==> config.mk <==
export PLATFORM = asap7
export DESIGN_NAME = floor_call_register
export DESIGN_NICKNAME = d
export VERILOG_FILES = /design/src/rtl/elevator_pkg.sv /design/src/rtl/floor_call_register_btn_debounce.sv /design/src/rtl/floor_call_register.sv
export SDC_FILE = /design/constraint.sdc
export NUM_CORES = 1
export LEC_CHECK = 0
export ABC_CLOCK_PERIOD_IN_PS = 205
export BUFFER_PORTS_ARGS = -buffer_cell BUFx2_ASAP7_75t_R
export CAP_MARGIN = 30
export CORE_ASPECT_RATIO = 1.2
export CORE_MARGIN = 1
export CORE_UTILIZATION = 53
export CORNER = TC
export CTS_BUF_LIST = BUFx8_ASAP7_75t_R
export CTS_CLUSTER_DIAMETER = 40
export DETAILED_ROUTE_END_ITERATION = 7
export GPL_TIMING_DRIVEN = 0
export PLACE_DENSITY = 0.75
export SLEW_MARGIN = 20
export SYNTH_ARGS = -nofsm -noshare
export SYNTH_HDL_FRONTEND = slang
export SYNTH_SLANG_ARGS = --single-unit
==> constraint.sdc <==
# times in ps, capacitances in fF
create_clock -name clk -period 205 [get_ports clk]
set_input_delay 41 -clock clk [delete_from_list [all_inputs] [get_ports clk]]
set_output_delay 41 -clock clk [all_outputs]
set_load 5 [all_outputs]
==> src/rtl/elevator_pkg.sv <==
`default_nettype none
// ============================================================================
// Module  : elevator_pkg
// Brief   : Shared floor encoding, direction codes and call-register states.
// Revision: 1.0 - initial release
// ============================================================================
package elevator_pkg;

    localparam int NUM_FLOORS = 3;
    localparam int FLOOR_W    = 2;

    localparam logic DIR_UP   = 1'b1;
    localparam logic DIR_DOWN = 1'b0;

    localparam logic [1:0] ST_IDLE = 2'd0;
    localparam logic [1:0] ST_ARB  = 2'd1;
    localparam logic [1:0] ST_HOLD = 2'd2;

    localparam logic [NUM_FLOORS-1:0] FLOOR0_OH = 3'b001;
    localparam logic [NUM_FLOORS-1:0] FLOOR1_OH = 3'b010;
    localparam logic [NUM_FLOORS-1:0] FLOOR2_OH = 3'b100;

    // Out-of-range indices map to no floor at all.
    function automatic logic [NUM_FLOORS-1:0] floor_onehot(input logic [FLOOR_W-1:0] idx);
        case (idx)
            2'd0:    floor_onehot = FLOOR0_OH;
            2'd1:    floor_onehot = FLOOR1_OH;
            2'd2:    floor_onehot = FLOOR2_OH;
            default: floor_onehot = '0;
        endcase
    endfunction

endpackage
`default_nettype wire

==> src/rtl/floor_call_register_btn_debounce.sv <==
`default_nettype none
// ============================================================================
// Module  : btn_debounce
// Brief   : 2-flop synchroniser, debounce counter and press pulse, one button.
// Revision: 1.0 - initial release
// ============================================================================
module btn_debounce #(
    parameter int DEBOUNCE_CYCLES = 4
) (
    input  logic clk,
    input  logic rst,
    input  logic btn_raw,
    output logic press
);

    localparam int CNT_W = $clog2(DEBOUNCE_CYCLES + 1);

    logic             r_sync1;
    logic             r_sync2;
    logic             r_level;
    logic             r_press;
    logic [CNT_W-1:0] r_cnt;

    always_ff @(posedge clk) begin
        if (!rst) begin
            r_sync1 <= 1'b0;
            r_sync2 <= 1'b0;
            r_level <= 1'b0;
            r_press <= 1'b0;
            r_cnt   <= '0;
        end else begin
            r_sync1 <= btn_raw;
            r_sync2 <= r_sync1;
            r_press <= 1'b0;
            // Any sample matching the accepted level restarts the run count.
            if (r_sync2 == r_level) begin
                r_cnt <= '0;
            end else if (r_cnt == CNT_W'(DEBOUNCE_CYCLES - 1)) begin
                r_cnt   <= '0;
                r_level <= r_sync2;
                r_press <= r_sync2;
            end else begin
                r_cnt <= r_cnt + 1'b1;
            end
        end
    end

    assign press = r_press;

endmodule
`default_nettype wire

==> src/rtl/floor_call_register.sv <==
`default_nettype none
// ============================================================================
// Module  : floor_call_register
// Brief   : Debounces floor calls, latches pending calls and arbitrates one
//           held target floor. Optional HOLD watchdog: CALL_TIMEOUT_EN.
// Revision: 1.0 - initial release
// ============================================================================
module floor_call_register
    import elevator_pkg::*;
#(
    parameter int DEBOUNCE_CYCLES = 4,
    parameter int TIMEOUT_CYCLES  = 255
) (
    input  logic                  clk,
    input  logic                  rst,
    input  logic [NUM_FLOORS-1:0] btn_raw,
    input  logic [FLOOR_W-1:0]    current_floor,
    input  logic                  door_open,
    input  logic                  direction,
    output logic [NUM_FLOORS-1:0] floor_req,
    output logic [NUM_FLOORS-1:0] pending,
    output logic                  req_valid,
    output logic                  call_at_floor,
    output logic                  req_timeout
);

    logic [1:0]            r_state;
    logic [FLOOR_W-1:0]    r_target;
    logic [NUM_FLOORS-1:0] r_pending;
    logic                  r_call_at_floor;

    logic [NUM_FLOORS-1:0] w_press;
    logic [NUM_FLOORS-1:0] w_cf_oh;
    logic [NUM_FLOORS-1:0] w_door_clr;
    logic [NUM_FLOORS-1:0] w_drop;
    logic [NUM_FLOORS-1:0] w_tmo_clr;
    logic                  w_tmo_hit;

    logic                  w_up_found;
    logic                  w_dn_found;
    logic [FLOOR_W-1:0]    w_up_idx;
    logic [FLOOR_W-1:0]    w_dn_idx;
    logic                  w_pick_valid;
    logic [FLOOR_W-1:0]    w_pick;

    for (genvar gi = 0; gi < NUM_FLOORS; gi++) begin : g_btn
        btn_debounce #(
            .DEBOUNCE_CYCLES(DEBOUNCE_CYCLES)
        ) u_btn (
            .clk    (clk),
            .rst    (rst),
            .btn_raw(btn_raw[gi]),
            .press  (w_press[gi])
        );
    end

    assign w_cf_oh    = floor_onehot(current_floor);
    assign w_door_clr = door_open ? w_cf_oh : '0;
    // A door clear at the same floor outranks the drop report.
    assign w_drop     = (r_state == ST_IDLE) ? (w_press & w_cf_oh & ~w_door_clr) : '0;

    always_ff @(posedge clk) begin
        if (!rst) begin
            r_pending       <= '0;
            r_call_at_floor <= 1'b0;
        end else begin
            r_pending       <= (r_pending | (w_press & ~w_drop)) & ~w_door_clr & ~w_tmo_clr;
            r_call_at_floor <= |w_drop;
        end
    end

    // Nearest pending floor above and below the car.
    always_comb begin
        w_up_found = 1'b0;
        w_up_idx   = '0;
        w_dn_found = 1'b0;
        w_dn_idx   = '0;
        for (int i = NUM_FLOORS - 1; i >= 0; i--) begin
            if (r_pending[i] && (i > int'(current_floor))) begin
                w_up_found = 1'b1;
                w_up_idx   = FLOOR_W'(i);
            end
        end
        for (int i = 0; i < NUM_FLOORS; i++) begin
            if (r_pending[i] && (i < int'(current_floor))) begin
                w_dn_found = 1'b1;
                w_dn_idx   = FLOOR_W'(i);
            end
        end
    end

    always_comb begin
        w_pick_valid = 1'b1;
        w_pick       = '0;
        if ((direction == DIR_UP) && w_up_found) begin
            w_pick = w_up_idx;
        end else if ((direction == DIR_DOWN) && w_dn_found) begin
            w_pick = w_dn_idx;
        end else if (w_up_found) begin
            w_pick = w_up_idx;
        end else if (w_dn_found) begin
            w_pick = w_dn_idx;
        end else begin
            w_pick_valid = 1'b0;
        end
    end

    always_ff @(posedge clk) begin
        if (!rst) begin
            r_state  <= ST_IDLE;
            r_target <= '0;
        end else begin
            case (r_state)
                ST_IDLE: begin
                    if (|r_pending) r_state <= ST_ARB;
                end
                ST_ARB: begin
                    if (w_pick_valid) begin
                        r_target <= w_pick;
                        r_state  <= ST_HOLD;
                    end else begin
                        r_state  <= ST_IDLE;
                    end
                end
                ST_HOLD: begin
                    if ((door_open && (current_floor == r_target)) || w_tmo_hit)
                        r_state <= ST_IDLE;
                end
                default: r_state <= ST_IDLE;
            endcase
        end
    end

`ifdef CALL_TIMEOUT_EN
    localparam int TMR_W = $clog2(TIMEOUT_CYCLES + 1);

    logic [TMR_W-1:0] r_timer;
    logic             r_timeout;

    assign w_tmo_hit = (r_state == ST_HOLD) && (r_timer == TMR_W'(TIMEOUT_CYCLES - 1));
    assign w_tmo_clr = w_tmo_hit ? floor_onehot(r_target) : '0;

    always_ff @(posedge clk) begin
        if (!rst) begin
            r_timer   <= '0;
            r_timeout <= 1'b0;
        end else begin
            r_timer <= (r_state == ST_HOLD) ? r_timer + 1'b1 : '0;
            if (w_tmo_hit) r_timeout <= 1'b1;
        end
    end

    assign req_timeout = r_timeout;
`else
    assign w_tmo_hit   = 1'b0;
    assign w_tmo_clr   = '0;
    assign req_timeout = 1'b0;
`endif

    assign floor_req     = (r_state == ST_HOLD) ? floor_onehot(r_target) : '0;
    assign req_valid     = |floor_req;
    assign pending       = r_pending;
    assign call_at_floor = r_call_at_floor;

endmodule
`default_nettype wire

==> asap7_excerpts/config.mk <==
# Some lines of asap7/config.mk
# A value set with ?= is a default, which the design's own settings replace.
export DONT_USE_CELLS          = *x1p*_ASAP7* *xp*_ASAP7*
export DONT_USE_CELLS          += SDF* ICG*
export IO_PLACER_H             ?= M4
export IO_PLACER_V             ?= M5
export MIN_ROUTING_LAYER       ?= M2
export MIN_CLK_ROUTING_LAYER   ?= M4
export MAX_ROUTING_LAYER       ?= M7
==> asap7_excerpts/tech.lef <==
# Some lines of asap7/lef/asap7_tech_1x_201209.lef
LAYER M1
  TYPE ROUTING ;
  DIRECTION VERTICAL ;
  PITCH 0.036 ;
  WIDTH 0.018 ;
END M1
LAYER M2
  TYPE ROUTING ;
  DIRECTION HORIZONTAL ;
  WIDTH 0.018 ;
  PITCH 0.045 0.036 ;
END M2
LAYER M3
  TYPE ROUTING ;
  DIRECTION VERTICAL ;
  PITCH 0.036 ;
  WIDTH 0.018 ;
END M3
LAYER M4
  TYPE ROUTING ;
  DIRECTION HORIZONTAL ;
  PITCH 0.048 ;
  WIDTH 0.024 ;
END M4
LAYER M5
  TYPE ROUTING ;
  DIRECTION VERTICAL ;
  PITCH 0.048 ;
  WIDTH 0.024 ;
END M5
LAYER M6
  TYPE ROUTING ;
  DIRECTION HORIZONTAL ;
  PITCH 0.064 ;
  WIDTH 0.032 ;
END M6
LAYER M7
  TYPE ROUTING ;
  DIRECTION VERTICAL ;
  PITCH 0.064 ;
  WIDTH 0.032 ;
  TYPE ROUTING ;
  DIRECTION VERTICAL ;
END M7
# Some lines of asap7/lef/asap7sc7p5t_28_R_1x_220121a.lef
SITE asap7sc7p5t
  CLASS CORE ;
  SIZE 0.054 BY 0.270 ;
END asap7sc7p5t
==> asap7_excerpts/setRC.tcl <==
# Some lines of asap7/setRC.tcl
# kohm/um and fF/um, for estimates until the routed wires are extracted.
set_layer_rc -layer M2 -resistance 4.62311E-02 -capacitance 1.84542E-01
set_layer_rc -layer M3 -resistance 3.63251E-02 -capacitance 1.53955E-01
set_layer_rc -layer M4 -resistance 2.03083E-02 -capacitance 1.89434E-01
set_layer_rc -layer M5 -resistance 1.93005E-02 -capacitance 1.71593E-01
set_layer_rc -layer M6 -resistance 1.18619E-02 -capacitance 1.76146E-01
set_layer_rc -layer M7 -resistance 1.25311E-02 -capacitance 1.47030E-01
set_wire_rc -signal -resistance 3.23151E-02 -capacitance 1.73323E-01
set_wire_rc -clock -resistance 5.13971E-02 -capacitance 1.44549E-01
==> asap7_excerpts/cells.lib <==
/* An excerpt, not the whole library; the values are those that the flow read. It holds, for a
   selection of cell families, the type with the most instances after synthesis (run 1). Some cells
   of the worst setup path after synthesis (run 1) are included. Some of that path's arcs have their
   delay table, with only the index points near the path's slews and loads. Where several tables fit
   an arc's edges, the slowest sets its delay; tables that set no delay on this path are left out.
   Further tables are examples, with their first few index points only. All files have the units and
   conditions of the first. Everything else is left out. */
/* asap7/lib/NLDM/asap7sc7p5t_AO_RVT_TT_nldm_211120.lib.gz */
library (asap7sc7p5t_AO_RVT_TT_nldm_211120) {
  delay_model : table_lookup;
  capacitive_load_unit (1,ff);
  leakage_power_unit : "1pW";
  time_unit : "1ps";
  voltage_unit : "1V";
  nom_temperature : 25;
  nom_voltage : 0.7;
  operating_conditions (PVT_0P7V_25C) {
    process : 1;
    temperature : 25;
    voltage : 0.7;
  }
  lu_table_template (delay_template_7x7_x1) {
    variable_1 : input_net_transition;
    variable_2 : total_output_net_capacitance;
  }
  cell (AO21x2_ASAP7_75t_R) {
    area : 0.10206;
    pin (Y) {
      direction : output;
      function : "(A1 * A2) + (B)";
      timing () {
        related_pin : "B";
        timing_sense : positive_unate;
        timing_type : combinational;
        when : "(!A1 * A2)";
        cell_rise (delay_template_7x7_x1) {
          index_1 ("10, 20");
          index_2 ("1.44, 2.88");
          values ( \
            "17.4474, 20.7418", \
            "20.6927, 23.9607" \
          );
        }
      }
    }
    pin (A1) {
      direction : input;
      capacitance : 0.556339;
    }
    pin (A2) {
      direction : input;
      capacitance : 0.5718;
    }
    pin (B) {
      direction : input;
      capacitance : 0.572446;
    }
  }
}
/* asap7/lib/NLDM/asap7sc7p5t_INVBUF_RVT_TT_nldm_220122.lib.gz */
library (asap7sc7p5t_INVBUF_RVT_TT_nldm_211120) {
  lu_table_template (delay_template_7x7_x1) {
    variable_1 : input_net_transition;
    variable_2 : total_output_net_capacitance;
  }
  cell (INVx1_ASAP7_75t_R) {
    area : 0.04374;
    leakage_power () {
      value : 51.1588;
    }
    pin (Y) {
      direction : output;
      function : "!A";
    }
    pin (A) {
      direction : input;
      capacitance : 0.619928;
    }
  }
  cell (INVx3_ASAP7_75t_R) {
    area : 0.0729;
    pin (Y) {
      direction : output;
      function : "!A";
      timing () {
        related_pin : "A";
        timing_sense : negative_unate;
        timing_type : combinational;
        cell_rise (delay_template_7x7_x1) {
          index_1 ("20, 40, 80, 160");
          index_2 ("5.76, 11.52, 23.04");
          values ( \
            "17.0909, 24.6852, 39.9343", \
            "23.2044, 32.3012, 47.6313", \
            "31.5099, 44.1466, 62.6598", \
            "43.0006, 60.4669, 86.3194" \
          );
        }
      }
    }
    pin (A) {
      direction : input;
      capacitance : 1.76686;
    }
  }
}
/* asap7/lib/NLDM/asap7sc7p5t_SEQ_RVT_TT_nldm_220123.lib */
library (asap7sc7p5t_SEQ_RVT_TT_nldm_220123) {
  lu_table_template (delay_template_7x7) {
    variable_1 : input_net_transition;
    variable_2 : total_output_net_capacitance;
  }
  power_lut_template (passive_power_template_7x1) {
    variable_1 : input_transition_time;
  }
  cell (DFFHQNx1_ASAP7_75t_R) {
    area : 0.2916;
    leakage_power () {
      value : 229.737;
    }
    pin (QN) {
      direction : output;
      function : "IQN";
      timing () {
        related_pin : "CLK";
        timing_sense : non_unate;
        timing_type : rising_edge;
        cell_fall (delay_template_7x7) {
          index_1 ("5, 10, 20");
          index_2 ("1.44, 2.88, 5.76");
          values ( \
            "50.6291, 58.9449, 71.3712", \
            "52.3665, 60.6831, 73.1098", \
            "55.6394, 63.9543, 76.3841" \
          );
        }
      }
    }
    pin (CLK) {
      direction : input;
      capacitance : 0.474736;
      internal_power () {
        when : "(!D * !QN)";
        fall_power (passive_power_template_7x1) {
          index_1 ("5, 10");
          values ( \
            "0.573837, 0.570405" \
          );
        }
      }
    }
    pin (D) {
      direction : input;
      capacitance : 0.558822;
    }
    ff (IQN,IQNN) {
      clocked_on : "CLK";
      next_state : "!D";
    }
  }
}
/* asap7/lib/NLDM/asap7sc7p5t_SIMPLE_RVT_TT_nldm_211120.lib.gz */
library (asap7sc7p5t_SIMPLE_RVT_TT_nldm_211120) {
  lu_table_template (delay_template_7x7_x1) {
    variable_1 : input_net_transition;
    variable_2 : total_output_net_capacitance;
  }
  power_lut_template (power_template_7x7_x1) {
    variable_1 : input_transition_time;
    variable_2 : total_output_net_capacitance;
  }
  cell (AND3x1_ASAP7_75t_R) {
    area : 0.08748;
    leakage_power () {
      value : 100.76;
    }
    pin (Y) {
      direction : output;
      function : "(A * B * C)";
      internal_power () {
        related_pin : "C";
        rise_power (power_template_7x7_x1) {
          index_1 ("5, 10");
          index_2 ("0.72, 1.44");
          values ( \
            "0.0961498, 0.100344", \
            "0.092988, 0.09699" \
          );
        }
      }
    }
    pin (A) {
      direction : input;
      capacitance : 0.589755;
    }
    pin (B) {
      direction : input;
      capacitance : 0.553015;
    }
    pin (C) {
      direction : input;
      capacitance : 0.55229;
    }
  }
  cell (AND4x1_ASAP7_75t_R) {
    area : 0.10206;
    pin (Y) {
      direction : output;
      function : "(A * B * C * D)";
      timing () {
        related_pin : "C";
        timing_sense : positive_unate;
        timing_type : combinational;
        cell_rise (delay_template_7x7_x1) {
          index_1 ("10, 20, 40, 80");
          index_2 ("0.72, 1.44");
          values ( \
            "30.149, 34.2981", \
            "31.9729, 36.1195", \
            "35.315, 39.5005", \
            "40.4174, 44.717" \
          );
        }
      }
    }
    pin (A) {
      direction : input;
      capacitance : 0.59462;
    }
    pin (B) {
      direction : input;
      capacitance : 0.552521;
    }
    pin (C) {
      direction : input;
      capacitance : 0.549304;
    }
    pin (D) {
      direction : input;
      capacitance : 0.567779;
    }
  }
  cell (AND5x1_ASAP7_75t_R) {
    area : 0.11664;
    pin (Y) {
      direction : output;
      function : "(A * B * C * D * E)";
      timing () {
        related_pin : "E";
        timing_sense : positive_unate;
        timing_type : combinational;
        cell_rise (delay_template_7x7_x1) {
          index_1 ("10, 20");
          index_2 ("5.76, 11.52");
          values ( \
            "61.6169, 85.1596", \
            "63.2084, 86.7433" \
          );
        }
      }
    }
    pin (A) {
      direction : input;
      capacitance : 0.515454;
    }
    pin (B) {
      direction : input;
      capacitance : 0.467662;
    }
    pin (C) {
      direction : input;
      capacitance : 0.466734;
    }
    pin (D) {
      direction : input;
      capacitance : 0.468173;
    }
    pin (E) {
      direction : input;
      capacitance : 0.505024;
    }
  }
  cell (NOR2x1_ASAP7_75t_R) {
    area : 0.08748;
    leakage_power () {
      value : 82.0628;
    }
    pin (Y) {
      direction : output;
      function : "(!A * !B)";
    }
    pin (A) {
      direction : input;
      capacitance : 1.00136;
    }
    pin (B) {
      direction : input;
      capacitance : 1.01718;
    }
  }
  cell (OR4x1_ASAP7_75t_R) {
    area : 0.10206;
    pin (Y) {
      direction : output;
      function : "(A) + (B) + (C) + (D)";
      timing () {
        related_pin : "B";
        timing_sense : positive_unate;
        timing_type : combinational;
        cell_rise (delay_template_7x7_x1) {
          index_1 ("20, 40, 80");
          index_2 ("0.72, 1.44");
          values ( \
            "18.8285, 21.9041", \
            "23.0818, 26.1959", \
            "28.6662, 31.8531" \
          );
        }
      }
    }
    pin (A) {
      direction : input;
      capacitance : 0.596175;
    }
    pin (B) {
      direction : input;
      capacitance : 0.551855;
    }
    pin (C) {
      direction : input;
      capacitance : 0.547777;
    }
    pin (D) {
      direction : input;
      capacitance : 0.567232;
    }
  }
  cell (XOR2x2_ASAP7_75t_R) {
    area : 0.16038;
    leakage_power () {
      value : 239.295;
    }
    pin (Y) {
      direction : output;
      function : "(A * !B) + (!A * B)";
    }
    pin (A) {
      direction : input;
      capacitance : 0.920837;
    }
    pin (B) {
      direction : input;
      capacitance : 0.972031;
    }
  }
}
* Use of the excerpt's cells after synthesis (run 1)
** Cells by type
- DFFHQNx1 :: number 29, area 8.456 um^2
- INVx1 :: number 23, area 1.006 um^2
- AND3x1 :: number 14, area 1.225 um^2
- XOR2x2 :: number 6, area 0.962 um^2
- AND4x1 :: number 6, area 0.612 um^2
- NOR2x1 :: number 5, area 0.437 um^2
- AND5x1 :: number 2, area 0.233 um^2
- AO21x2 :: number 2, area 0.204 um^2
- OR4x1 :: number 2, area 0.204 um^2
- INVx3 :: number 1, area 0.073 um^2
- other types (17) :: number 46, area 4.636 um^2
- all cells :: number 136, area 18.050 um^2

* Cell delays on the worst setup path before layout (run 1)
Ideal clock, no wire load.
** Start of the path
- Path kind :: reg-to-reg
- Clock arrival at the launching flip-flop :: 0.0 ps
** Arc by arc
- DFFHQNx1 :: timing arc CLK -> QN, edges rise -> fall, slew at the input 0.0 ps, fanout 5, load capacitance 4.42 fF, cell delay 63.9 ps
- INVx3 :: timing arc A -> Y, edges fall -> rise, slew at the input 44.7 ps, fanout 3, load capacitance 6.08 fF, cell delay 24.7 ps
- OR4x1 :: timing arc B -> Y, edges rise -> rise, slew at the input 28.6 ps, fanout 2, load capacitance 1.06 fF, cell delay 22.1 ps
- AND5x1 :: timing arc E -> Y, edges rise -> rise, slew at the input 13.1 ps, fanout 3, load capacitance 1.66 fF, cell delay 45.4 ps
- AND4x1 :: timing arc C -> Y, edges rise -> rise, slew at the input 25.1 ps, fanout 1, load capacitance 0.57 fF, cell delay 31.9 ps
- AO21x2 :: timing arc B -> Y, edges rise -> rise, slew at the input 13.7 ps, fanout 1, load capacitance 0.56 fF, cell delay 16.6 ps
** End of the path
- Data arrival time :: 204.7 ps
- Required time :: 187.7 ps
- Path slack :: -17.0 ps

==> results.txt, run 1 <==
----------------------------------------------------
[Status]
  Status ... finished, violations left
  Failing checks ... setup timing

[Detailed routing]
  Wire length on M3 ... 154 µm
  Total routed wire length on the M2 layer ... 100 µm
  Aggregate routed wire length ... 291 µm
  Length of routed M4 wiring ... 24 µm
  Highest routed metal layer ... M5
  Iter 0 DRT Violations ... 20
  Number of vias per cell ... 5.64
  Count of unresolved DRC violations after routing ... 0
  Total number of vias ... between 1,000 and 1,500
  Routed length per instance ... 1.36 µm
  Routed Antenna Nets ... 0
  Number of iterations in the first detailed-routing pass ... 4

[Clock tree]
  CTS sink count ... 29
  Clock tree root driver cell ... BUFx8_ASAP7_75t_R
  Buffers from clock root to sink, at most ... 2
  Clock latency of the later-clocked register in the worst-skew pair ... 46 ps
  Clock-pin slew of the registers on the worst-case setup and hold paths ... 13 ps
  CTS H-Tree Depth ... 2
  Number of buffers created by CTS ... 5
  Clock tree from TritonCTS ... done

[Critical path]
  Required @ worst endpoint ... 164 ps
  Sort of element at the start of the critical path ... flop
  Biggest cell delay along the critical path ... about 57 ps
  Worst Path Max Fanout ... 5
  Launch instance of the worst register-to-register path ... pending[0]$_SDFF_PN0_
  Cell count of the worst reg-to-reg path ... 5
  Classification of the worst setup path ... reg -> out
  Max stage delay cell, worst path ... DFFHQNx1_ASAP7_75t_R
  Data arrival time of the critical path ... 185 ps
  Terminus of the critical flop-to-flop path ... r_target[0]$_SDFFE_PN0P_
  Sort of element at the end of the critical path ... output pin
  Register-to-register setup slack ... -5 ps
  Worst-path cell chain ... INVx2, NOR2x2, AND3x1, BUFx3

[Min path]
  Number of cells on the worst hold path ... 2
  WHS Endpoint ... g_btn[0].u_btn.r_sync1$_SDFF_PN0_
  Min-delay worst type ... in -> reg
  Hold Crit Start ... btn_raw[0]

[Global route]
  Wire length of the first global-routing pass ... 485 µm
  Number of global-route vias before repair ... 1,181
  Maximum number of pins on one net before global-route repair ... 11
  Total Routing Usage GR ... 0.0654
  GRT Residual Overflow ... 0

[STA]
  Highest attainable clock frequency ... roughly 4.4 GHz
  Worst setup skew after layout ... about 1.7 ps
  Final count of negative-setup-slack endpoints ... 6
  Period Utilization, post-route ... 1.10
  Post-layout min period ... between 200 and 250 ps
  Post-layout worst setup margin ... -21.3 ps
  Slew margin rel. ... 0.808
  Hold violation total from the final report ... 0
  Final Max Tran Viols ... 0
  Slew at the pin closest to its max-slew limit ... 61.4 ps
  Setup repair after global routing missed its margin ... yes

[Logic synthesis]
  Mean instance size in the synthesized netlist ... 0.133 µm²
  Proportion of synthesized chip area in sequential cells ... 0.468
  Unique cell type count in the Yosys netlist ... 27
  Count of warnings emitted by yosys ... 1
  Number of flip-flops and latches in the synthesized netlist ... 29
  Cell accounting for the most synthesized area ... DFFHQNx1_ASAP7_75t_R
  Area share of the largest cell type after synthesis ... 0.468
  Mapped Cells ... 136
  Area contributors post-synth ... DFFHQNx1_ASAP7_75t_R 47%, AND3x1_ASAP7_75t_R 6.8%, INVx1_ASAP7_75t_R 5.6%, XOR2x2_ASAP7_75t_R 5.3%, AND2x2_ASAP7_75t_R 4.8%
  Post-synth net total ... 145
  Mapped cell area ... ~18 µm²

[Finish]
  Multi-input logic area ... 8.37 µm²
  Layout overhead on the synthesized area ... 25.6%
  # nets final ... ~180
  Diodes inserted ... 0
  Reg area ... 8.46 µm²
  Fill cells ... 176
  Share of layout cells above drive strength 1 ... 0.423
  Non-filler instance count after layout ... 214

[Floorplanning]
  Starting density of the core ... 0.549
  Ports ... 18
  Die extent in x ... 7.33 µm
  Core box area ... 32.9 µm²
  Standard-cell rows ... 23
  Height of the chip ... between 8 and 9 µm
  Die footprint ... 61.5 µm²

[Run]
  Number of maximum-capacitance constraint violations ... 0

[Placement]
  RePlAce Congestion ... 0.474
  Total instance count after detailed placement ... 198
  Number of buffers inserted by port buffering ... 16
  Post-detailed-placement half-perimeter wirelength ... about 210 µm

[Power]
  Worst ir drop on vdd ... 8.86 mV
  Power density normalized to cell area ... 14,800 nW/µm²
  Leakage power total ... 0.0218 µW
  Total design power ... 336 µW

----------------------------------------------------
final cells by class:
type                       instances  area share
buffer                             3     0.00965
clock buffer                       5      0.0386
clock inverter                     3     0.00707
inverter                          26      0.0534
multi-input combinational         77       0.369
sequential                        29       0.373
tap                               46      0.0592
tie                                1     0.00193
timing repair buffer              24      0.0881
repair_timing:
item                       4_1_cts  5_1_grt
setup buffers                    7        1
hold buffers                     0        0
setup endpoints to repair        6        8
cloned                           0        0
resized for setup                9        1
pin swaps                        6        0
synthesized netlist by cell type (all sizes together):
| master | count |
|---|---|
| AND2 | 10 |
| AND3 | 14 |
| AND4 | 6 |
| AND5 | 2 |
| AO21 | 6 |
| AO22 | 1 |
| AO221 | 3 |
| AO222 | 1 |
| BUF | 3 |
| DFFHQN | 29 |
| INV | 26 |
| NAND2 | 3 |
| NAND3 | 1 |
| NOR2 | 6 |
| OA21 | 2 |
| OA211 | 4 |
| OAI21 | 1 |
| OR2 | 3 |
| OR3 | 4 |
| OR4 | 2 |
| TIELO | 1 |
| XNOR2 | 2 |
| XOR2 | 6 |
sequential cells by signal, indices dropped and copies added (netlist names):
register	count
r_target	2
g_btn.u_btn.press	3
g_btn.u_btn.r_level	3
call_at_floor	1
pending	3
g_btn.u_btn.r_sync1	3
g_btn.u_btn.r_sync2	3
r_state	2
g_btn.u_btn.r_cnt	9
placed cells by master, fill, tap and decap left out, drive strengths merged, types with 2 or more instances in the layout:
| cell | n |
|---|---|
| BUF | 32 |
| DFFHQN | 29 |
| INV | 29 |
| AND3 | 14 |
| AND2 | 10 |
| XOR2 | 6 |
| AND4 | 6 |
| NOR2 | 6 |
| AO21 | 6 |
| OA211 | 4 |
| OR3 | 4 |
| AO221 | 3 |
| OR2 | 3 |
| NAND2 | 3 |
| OA21 | 2 |
| OR4 | 2 |
| XNOR2 | 2 |
| AND5 | 2 |
power breakdown:
| part | switching [µW] | total (µW) | internal, µW |
|---|---|---|---|
| sequential | 1.42 | 172 | 170 |
| combinational | 9.85 | 18.5 | 8.64 |
| clock | 59.6 | 145 | 85.9 |
cells by family after synthesis:
family                    synth area share
and+or+nand+nor                      0.264
DFF                                  0.468
buffers and inverters               0.0784
AOI/OAI and AO/OA                    0.116
xor gates and xnor gates            0.0711
other                              0.00242
metal layers:
layer	global-route usage	vias to the layer above
M1	-	511
M5	0.0314	0
M7	0	-
M2	0.116	628
M4	0.0350	13
M3	0.137	54
M6	0	0
stage by stage:
stage / hold slack, ps / area, µm² / setup WS [ps] / utilization / setup TNS (ps)
after floorplan: 47.0 / 18.1 / -17.0 / - / -33.8
after global placement: 49.5 / 20.6 / -18.7 / 0.626 / -36.2
after detailed placement: 50.0 / 20.6 / -19.4 / 0.626 / -37.6
after CTS: 13.4 / 22.6 / -20.3 / 0.687 / -82.7
after global routing: 11.9 / 22.7 / -28.4 / 0.690 / -119
final: 13.8 / 22.7 / -21.3 / 0.690 / -88.2
worst max-delay path: cells and delay by family, from the launching register on:
| kind | cells | cell delay (ps) |
|---|---|---|
| buffers and inverters | 2 | 38 |
| flip-flops | 1 | 57 |
| AND/OR/NAND/NOR | 2 | 43 |
worst max-delay path by stage:
| stage | start | end | slack [ps] |
|---|---|---|---|
| 2_1_floorplan | pending[0]$_SDFF_PN0_ | r_target[1]$_SDFFE_PN0P_ | -17 |
| 3_3_place_gp | current_floor[1] | r_target[1]$_SDFFE_PN0P_ | -19 |
| 3_5_place_dp | pending[2]$_SDFF_PN0_ | r_target[1]$_SDFFE_PN0P_ | -19 |
| 4_1_cts | r_state[0]$_SDFFE_PN0P_ | floor_req[2] | -20 |
| 5_1_grt | r_state[0]$_SDFFE_PN0P_ | floor_req[1] | -28 |
| 6_report | r_state[0]$_SDFFE_PN0P_ | floor_req[2] | -21 |
Note: power is estimated with default switching activity, not from simulation.
==> run 2: changes to the inputs <==
--- a/config.mk
+++ b/config.mk
@@ -5,11 +5,10 @@
 export SDC_FILE = /design/constraint.sdc
 export NUM_CORES = 1
 export LEC_CHECK = 0
-export ABC_CLOCK_PERIOD_IN_PS = 205
+export ABC_CLOCK_PERIOD_IN_PS = 201
 export BUFFER_PORTS_ARGS = -buffer_cell BUFx2_ASAP7_75t_R
-export CAP_MARGIN = 30
 export CORE_ASPECT_RATIO = 1.2
-export CORE_MARGIN = 1
+export CORE_MARGIN = 2
 export CORE_UTILIZATION = 53
 export CORNER = TC
 export CTS_BUF_LIST = BUFx8_ASAP7_75t_R
==> constraint.sdc (replaced) <==
# times in ps, capacitances in fF
create_clock -name clk -period 201 [get_ports clk]
set_input_delay 40.2 -clock clk [delete_from_list [all_inputs] [get_ports clk]]
set_output_delay 40.2 -clock clk [all_outputs]
set_load 5 [all_outputs]
==> run 2 against run 1 <==
Compared with the run above: the run still ends with setup timing unresolved; sequential power barely moved; highest routed layer unchanged; largest cell class unchanged; hold slack got worse by 1.1 ps; utilization rose by 1.7 points.
==> results.txt, run 2 (synthesis gave the netlist of run 1 again) <==
----------------------------------------------------
[Status]
  Status ... finished, violations left
  Failing checks ... setup timing

[Floorplanning]
  Starting density of the core ... 0.555
  Height of the chip ... 10.4 µm
  Die extent in x ... 9.33 µm
  Ports ... 18
  Die footprint ... 96.9 µm²
  Core box area ... approximately 33 µm²
  Standard-cell rows ... 23

[Finish]
  Design Area, Final ... about 23 µm²
  Diodes inserted ... 0
  # nets final ... 176
  Layout overhead on the synthesized area ... 27.4%
  Fill cells ... around 190
  Share of layout cells above drive strength 1 ... 0.435
  Most frequent standard cell in the layout excluding fill and tap cells ... DFFHQNx1_ASAP7_75t_R
  Non-filler instance count after layout ... 214
  Max reg flops ... 9
  Most frequent cells in the layout ... 28 x DFFHQNx1_ASAP7_75t_R, 22 x INVx1_ASAP7_75t_R, 14 x AND3x1_ASAP7_75t_R
  Largest Register ... g_btn.u_btn.r_cnt

[STA]
  Slew margin rel. ... 0.806
  Hold violation total from the final report ... 0
  Setup repair after global routing missed its margin ... yes
  Final Max Tran Viols ... 0
  Worst setup skew after layout ... about 1.7 ps
  Post-layout worst setup margin ... -25.5 ps
  Highest attainable clock frequency ... 4.42 GHz
  Post-layout min period ... roughly 230 ps
  Final count of negative-setup-slack endpoints ... 6
  Slew at the pin closest to its max-slew limit ... 62.2 ps
  Period Utilization, post-route ... 1.13
  Setup TNS ... -119 ps

[Critical path]
  Cell count of the worst reg-to-reg path ... 5
  Launch instance of the worst register-to-register path ... pending[0]$_SDFF_PN0_
  Terminus of the critical flop-to-flop path ... r_target[1]$_SDFFE_PN0P_
  Data arrival time of the critical path ... 186 ps
  Sort of element at the end of the critical path ... output pin
  Sort of element at the start of the critical path ... flop
  Register-to-register setup slack ... -14 ps
  Required @ worst endpoint ... 161 ps
  Worst Path Max Fanout ... 5
  Classification of the worst setup path ... reg -> out
  Launching instance or port of the critical path ... r_state[0]$_SDFFE_PN0P_

[Clock tree]
  CTS sink count ... 29
  Clock tree from TritonCTS ... done
  Buffers from clock root to sink, at most ... 2
  Clock latency of the later-clocked register in the worst-skew pair ... 46 ps
  Number of buffers created by CTS ... 5
  CTS H-Tree Depth ... 2
  Cts hold-fix bufs ... 0
  Clock-pin slew of the registers on the worst-case setup and hold paths ... 14 ps
  Clock tree root driver cell ... BUFx8_ASAP7_75t_R

[Detailed routing]
  Routed length per instance ... 1.47 µm
  Routed Antenna Nets ... 0
  Aggregate routed wire length ... approximately 320 µm
  Count of unresolved DRC violations after routing ... 0
  Total number of vias ... ~1,200
  Number of vias per cell ... 5.70
  Iter 0 DRT Violations ... 10
  Number of iterations in the first detailed-routing pass ... 3

[Placement]
  Number of buffers inserted by port buffering ... 16
  Total instance count after detailed placement ... 198
  Post-detailed-placement half-perimeter wirelength ... 234 µm
  Post-detailed-placement cell area ... ~20 µm²
  RePlAce Congestion ... 0.474

[Global route]
  Maximum number of pins on one net before global-route repair ... 11
  GRT Residual Overflow ... 0
  Total Routing Usage GR ... 0.0408
  Number of global-route vias before repair ... 1,189
  Wire length of the first global-routing pass ... 501 µm

[Min path]
  Hold Crit Start ... btn_raw[2]
  Number of cells on the worst hold path ... 2
  WHS Endpoint ... g_btn[2].u_btn.r_sync1$_SDFF_PN0_
  Min-delay worst type ... in -> reg

[Power]
  Leakage power total ... 0.0224 µW
  Power density normalized to cell area ... 16,200 nW/µm²
  Worst ir drop on vdd ... approximately 9.4 mV
  Total design power ... approximately 370 µW

[Run]
  Number of maximum-capacitance constraint violations ... 0

----------------------------------------------------
-- run 2: cell count changes in the layout (fill, tap and decap cells not counted) --
cell,before,now
INVx1_ASAP7_75t_R,23,22
DFFHQNx2_ASAP7_75t_R,0,1
DFFHQNx1_ASAP7_75t_R,29,28
BUFx3_ASAP7_75t_R,12,13
BUFx8_ASAP7_75t_R,5,7
INVx2_ASAP7_75t_R,5,4
BUFx4f_ASAP7_75t_R,0,1
BUFx2_ASAP7_75t_R,14,12
-- run 2: timing repair --
action / 4_1_cts / 5_1_grt
pin swaps: 5 / 4
gates cloned: 0 / 0
endpoints found under the hold margin: 0 / 0
gates resized for setup: 10 / 4
endpoints found under the setup margin: 8 / 9
setup buffers: 5 / 3
-- run 2: cell type report --
class / instances / area (µm²) / area share
Clock inverter: 1 / 0.0583 / 0.00254
Inverter: 26 / 1.21 / 0.0526
Multi-Input combinational cell: 77 / 8.37 / 0.364
Clock buffer: 7 / 1.22 / 0.0533
Buffer: 3 / 0.219 / 0.00951
Tap cell: 46 / 1.34 / 0.0583
Timing Repair Buffer: 24 / 2.06 / 0.0894
Sequential cell: 29 / 8.47 / 0.368
Tie cell: 1 / 0.0437 / 0.00190
-- run 2: stage by stage --
| step | util | hold slack [ps] | worst slack [ps] |
|---|---|---|---|
| global placement | 0.632 | 49.4 | -22.5 |
| floorplan | - | 46.2 | -21.0 |
| detailed placement | 0.632 | 49.9 | -23.0 |
| finish | 0.707 | 12.7 | -25.5 |
| CTS | 0.692 | 12.5 | -28.7 |
| global route | 0.707 | 11.7 | -31.6 |
-- run 2: where the power goes --
part	internal, µW	leakage (µW)	switching (µW)
clock network	119	0.00172	60.7
registers	174	0.00644	1.43
logic	8.81	0.0143	10.2
-- run 2: how the worst max path moves through the flow --
stage	to
finish	floor_req[0]
detailed placement	r_target[1]$_SDFFE_PN0P_
global placement	r_target[1]$_SDFFE_PN0P_
floorplan	r_target[1]$_SDFFE_PN0P_
CTS	floor_req[0]
global route	floor_req[0]
-- run 2: routing by layer --
metal / track usage / share of wire / routed length (µm)
M5: 0.0240 / 0.038 / 12
M7: 0 / 0 / 0
M2: 0.0708 / 0.36 / 114
M6: 0 / 0 / 0
M3: 0.0825 / 0.51 / 161
M4: 0.0224 / 0.086 / 27
-- run 2: worst max-delay path, stage by stage, from the launching register on --
cell and delay, ps:
DFFHQNx1_ASAP7_75t_R 58, INVx2_ASAP7_75t_R 15, NOR2x2_ASAP7_75t_R 16, AND3x1_ASAP7_75t_R 27
BUFx3_ASAP7_75t_R 24
==> run 3: changes to the inputs <==
--- a/config.mk
+++ b/config.mk
@@ -15,7 +15,7 @@
 export CTS_CLUSTER_DIAMETER = 40
 export DETAILED_ROUTE_END_ITERATION = 7
 export GPL_TIMING_DRIVEN = 0
-export PLACE_DENSITY = 0.75
+export PLACE_DENSITY_LB_ADDON = 0.3
 export SLEW_MARGIN = 20
 export SYNTH_ARGS = -nofsm -noshare
 export SYNTH_HDL_FRONTEND = slang
==> run 3 against run 2 <==
Compared with the run above: the run still ends with setup timing unresolved; routed wire length shrank 6.0%; cell count is 0.47% lower; global-route usage hardly changed; clock skew up 0.49 ps; via count shrank 2.0%; non-clock buffer count fell by 1; die area stayed put; largest cell class unchanged; hold slack got worse by 0.056 ps; combinational power barely moved; clock power is 14% lower; critical path depth stayed put; highest routed layer unchanged.
==> results.txt, run 3 (synthesis gave the netlist of run 1 again) <==
----------------------------------------------------
[Status]
  Status ... finished, violations left
  Failing checks ... setup timing

[Floorplanning]
  Standard-cell rows ... 23
  Starting density of the core ... 0.555
  Height of the chip ... 10.4 µm
  Die footprint ... 96.9 µm²
  Core box area ... 32.5 µm²
  Ports ... 18
  Die extent in x ... 9.33 µm

[Finish]
  Max reg flops ... 9
  Non-filler instance count after layout ... 213
  Most frequent standard cell in the layout excluding fill and tap cells ... DFFHQNx1_ASAP7_75t_R
  Diodes inserted ... 0
  Layout overhead on the synthesized area ... 24.9%
  Post-layout util ... 0.693
  Largest Register ... g_btn.u_btn.r_cnt
  Most frequent cells in the layout ... 28 x DFFHQNx1_ASAP7_75t_R, 22 x INVx1_ASAP7_75t_R, 14 x BUFx2_ASAP7_75t_R
  # nets final ... ~180
  Multi-input logic area ... 8.21 µm²
  Reg area ... 8.47 µm²
  Fill cells ... 187
  Share of layout cells above drive strength 1 ... 0.431

[Power]
  Logic pwr share ... 0.054
  Leakage power total ... 0.0219 µW
  Power density normalized to cell area ... roughly 15,000 nW/µm²
  Sequential fraction of design power ... 0.503
  Switching part of the total ... 0.219
  Switching power ... 76.1 µW
  Worst ir drop on vdd ... 9.76 mV
  Int Pwr ... 272 µW
  Clock group share of total power ... 0.443

[STA]
  Slew margin rel. ... 0.808
  Hold slack ... 12.6 ps
  Period Utilization, post-route ... 1.14
  Final count of negative-setup-slack endpoints ... 6
  Worst setup skew after layout ... approximately 2.2 ps
  Final Max Tran Viols ... 0
  Post-layout worst setup margin ... -28.9 ps
  Post-layout min period ... between 200 and 250 ps
  Setup TNS ... -132 ps
  Highest attainable clock frequency ... 4.35 GHz
  Hold violation total from the final report ... 0
  Slew at the pin closest to its max-slew limit ... 61.5 ps
  Setup repair after global routing missed its margin ... yes

[Detailed routing]
  Number of vias per cell ... ~5.6
  Total number of vias ... 1,196
  Routed Antenna Nets ... 0
  Aggregate routed wire length ... ~300 µm
  Number of iterations in the first detailed-routing pass ... 2
  Count of unresolved DRC violations after routing ... 0
  Iter 0 DRT Violations ... 11
  Routed length per instance ... ~1.4 µm

[Global route]
  Maximum number of pins on one net before global-route repair ... 11
  Wire length of the first global-routing pass ... approximately 510 µm
  GRT Residual Overflow ... 0
  Total Routing Usage GR ... 0.0406
  Number of global-route vias before repair ... 1,209

[Critical path]
  Sort of element at the start of the critical path ... flop
  Worst Path Max Fanout ... 5
  Max stage delay cell, worst path ... DFFHQNx1_ASAP7_75t_R
  Cell count of the worst reg-to-reg path ... 5
  Worst-path cell chain ... INVx2, NOR2x2, AND3x1, BUFx3
  Buffers plus inverters on the worst setup path ... 2
  Classification of the worst setup path ... reg -> out
  Required @ worst endpoint ... 161 ps
  Data arrival time of the critical path ... 190 ps
  Sort of element at the end of the critical path ... output pin
  Biggest cell delay along the critical path ... slightly below 60 ps
  Kind of cell adding the most delay to the critical path ... flip-flops
  Instance count on the critical path ... 4

[Clock tree]
  Clock tree from TritonCTS ... done
  Clock-pin slew of the registers on the worst-case setup and hold paths ... approximately 14 ps
  CTS sink count ... 29
  Cts hold-fix bufs ... 0
  Number of buffers created by CTS ... 5
  CTS H-Tree Depth ... 2
  Clock latency of the later-clocked register in the worst-skew pair ... 47 ps
  Clock tree root driver cell ... BUFx8_ASAP7_75t_R
  Buffers from clock root to sink, at most ... 2

[Min path]
  Min-delay worst type ... in -> reg
  Number of cells on the worst hold path ... 2

[Placement]
  RePlAce Congestion ... 0.478
  Post-detailed-placement half-perimeter wirelength ... 229 µm
  Total instance count after detailed placement ... around 200
  Number of buffers inserted by port buffering ... 16

[Run]
  Number of maximum-capacitance constraint violations ... 0

----------------------------------------------------
## run 3: changes by cell type in the layout (fill, tap and decap cells not counted), sizes merged
cell,change
INV,+2
BUF,-3
## run 3: worst paths after layout
kind	start	endpoint	slack (ps)
max	r_state[0]$_SDFFE_PN0P_	floor_req[0]	-29
min	btn_raw[2]	g_btn[2].u_btn.r_sync1$_SDFF_PN0_	13
max reg2reg	pending[0]$_SDFF_PN0_	r_target[1]$_SDFFE_PN0P_	-15
min reg2reg	g_btn[2].u_btn.r_sync1$_SDFF_PN0_	g_btn[2].u_btn.r_sync2$_SDFF_PN0_	50
## run 3: what timing repair did
action | CTS | global route
setup endpoints to repair | 8 | 7
pin swaps | 5 | 0
gates resized for setup | 10 | 3
setup buffers | 5 | 2
## run 3: per-layer routing
layer  vias up  GRT usage  wire length (µm)
M1         509          -                 -
M2         635     0.0763               112
M3          42     0.0801               148
M4          10     0.0232                26
M5           0     0.0190                 9
M6           0          0                 0
M7           -          0                 0
## run 3: final cells by class
cell class / instances / share of cell area
Sequential cell: 29 / 0.376
Multi-Input combinational cell: 77 / 0.364
Timing Repair Buffer: 23 / 0.0873
Tap cell: 46 / 0.0595
Inverter: 26 / 0.0537
Clock buffer: 5 / 0.0388
Buffer: 3 / 0.00970
Clock inverter: 3 / 0.00906
Tie cell: 1 / 0.00194
## run 3: worst register-to-register path: cells and delay by family, from the launching register on
family / cells / stage delay (ps)
buffers and inverters: 1 / 17
AOI/OAI and AO/OA: 1 / 19
DFF: 1 / 71
and+or+nand+nor: 3 / 100
## run 3: power by group through the flow
stage	clock, µW	combinational, µW	sequential [µW]
after floorplan	0	13.0	180
after global placement	0	18.5	180
after detailed placement	0	18.7	180
after CTS	156	18.8	175
after global routing	163	20.0	175
final	154	18.9	175
## run 3: stage by stage
stage	instance area (µm²)	total power, µW	setup slack [ps]
2_1_floorplan	18.1	193	-21.0
3_3_place_gp	20.6	199	-22.1
3_5_place_dp	20.6	199	-21.7
4_1_cts	22.3	350	-28.3
5_1_grt	22.5	358	-35.6
6_report	22.5	348	-28.9
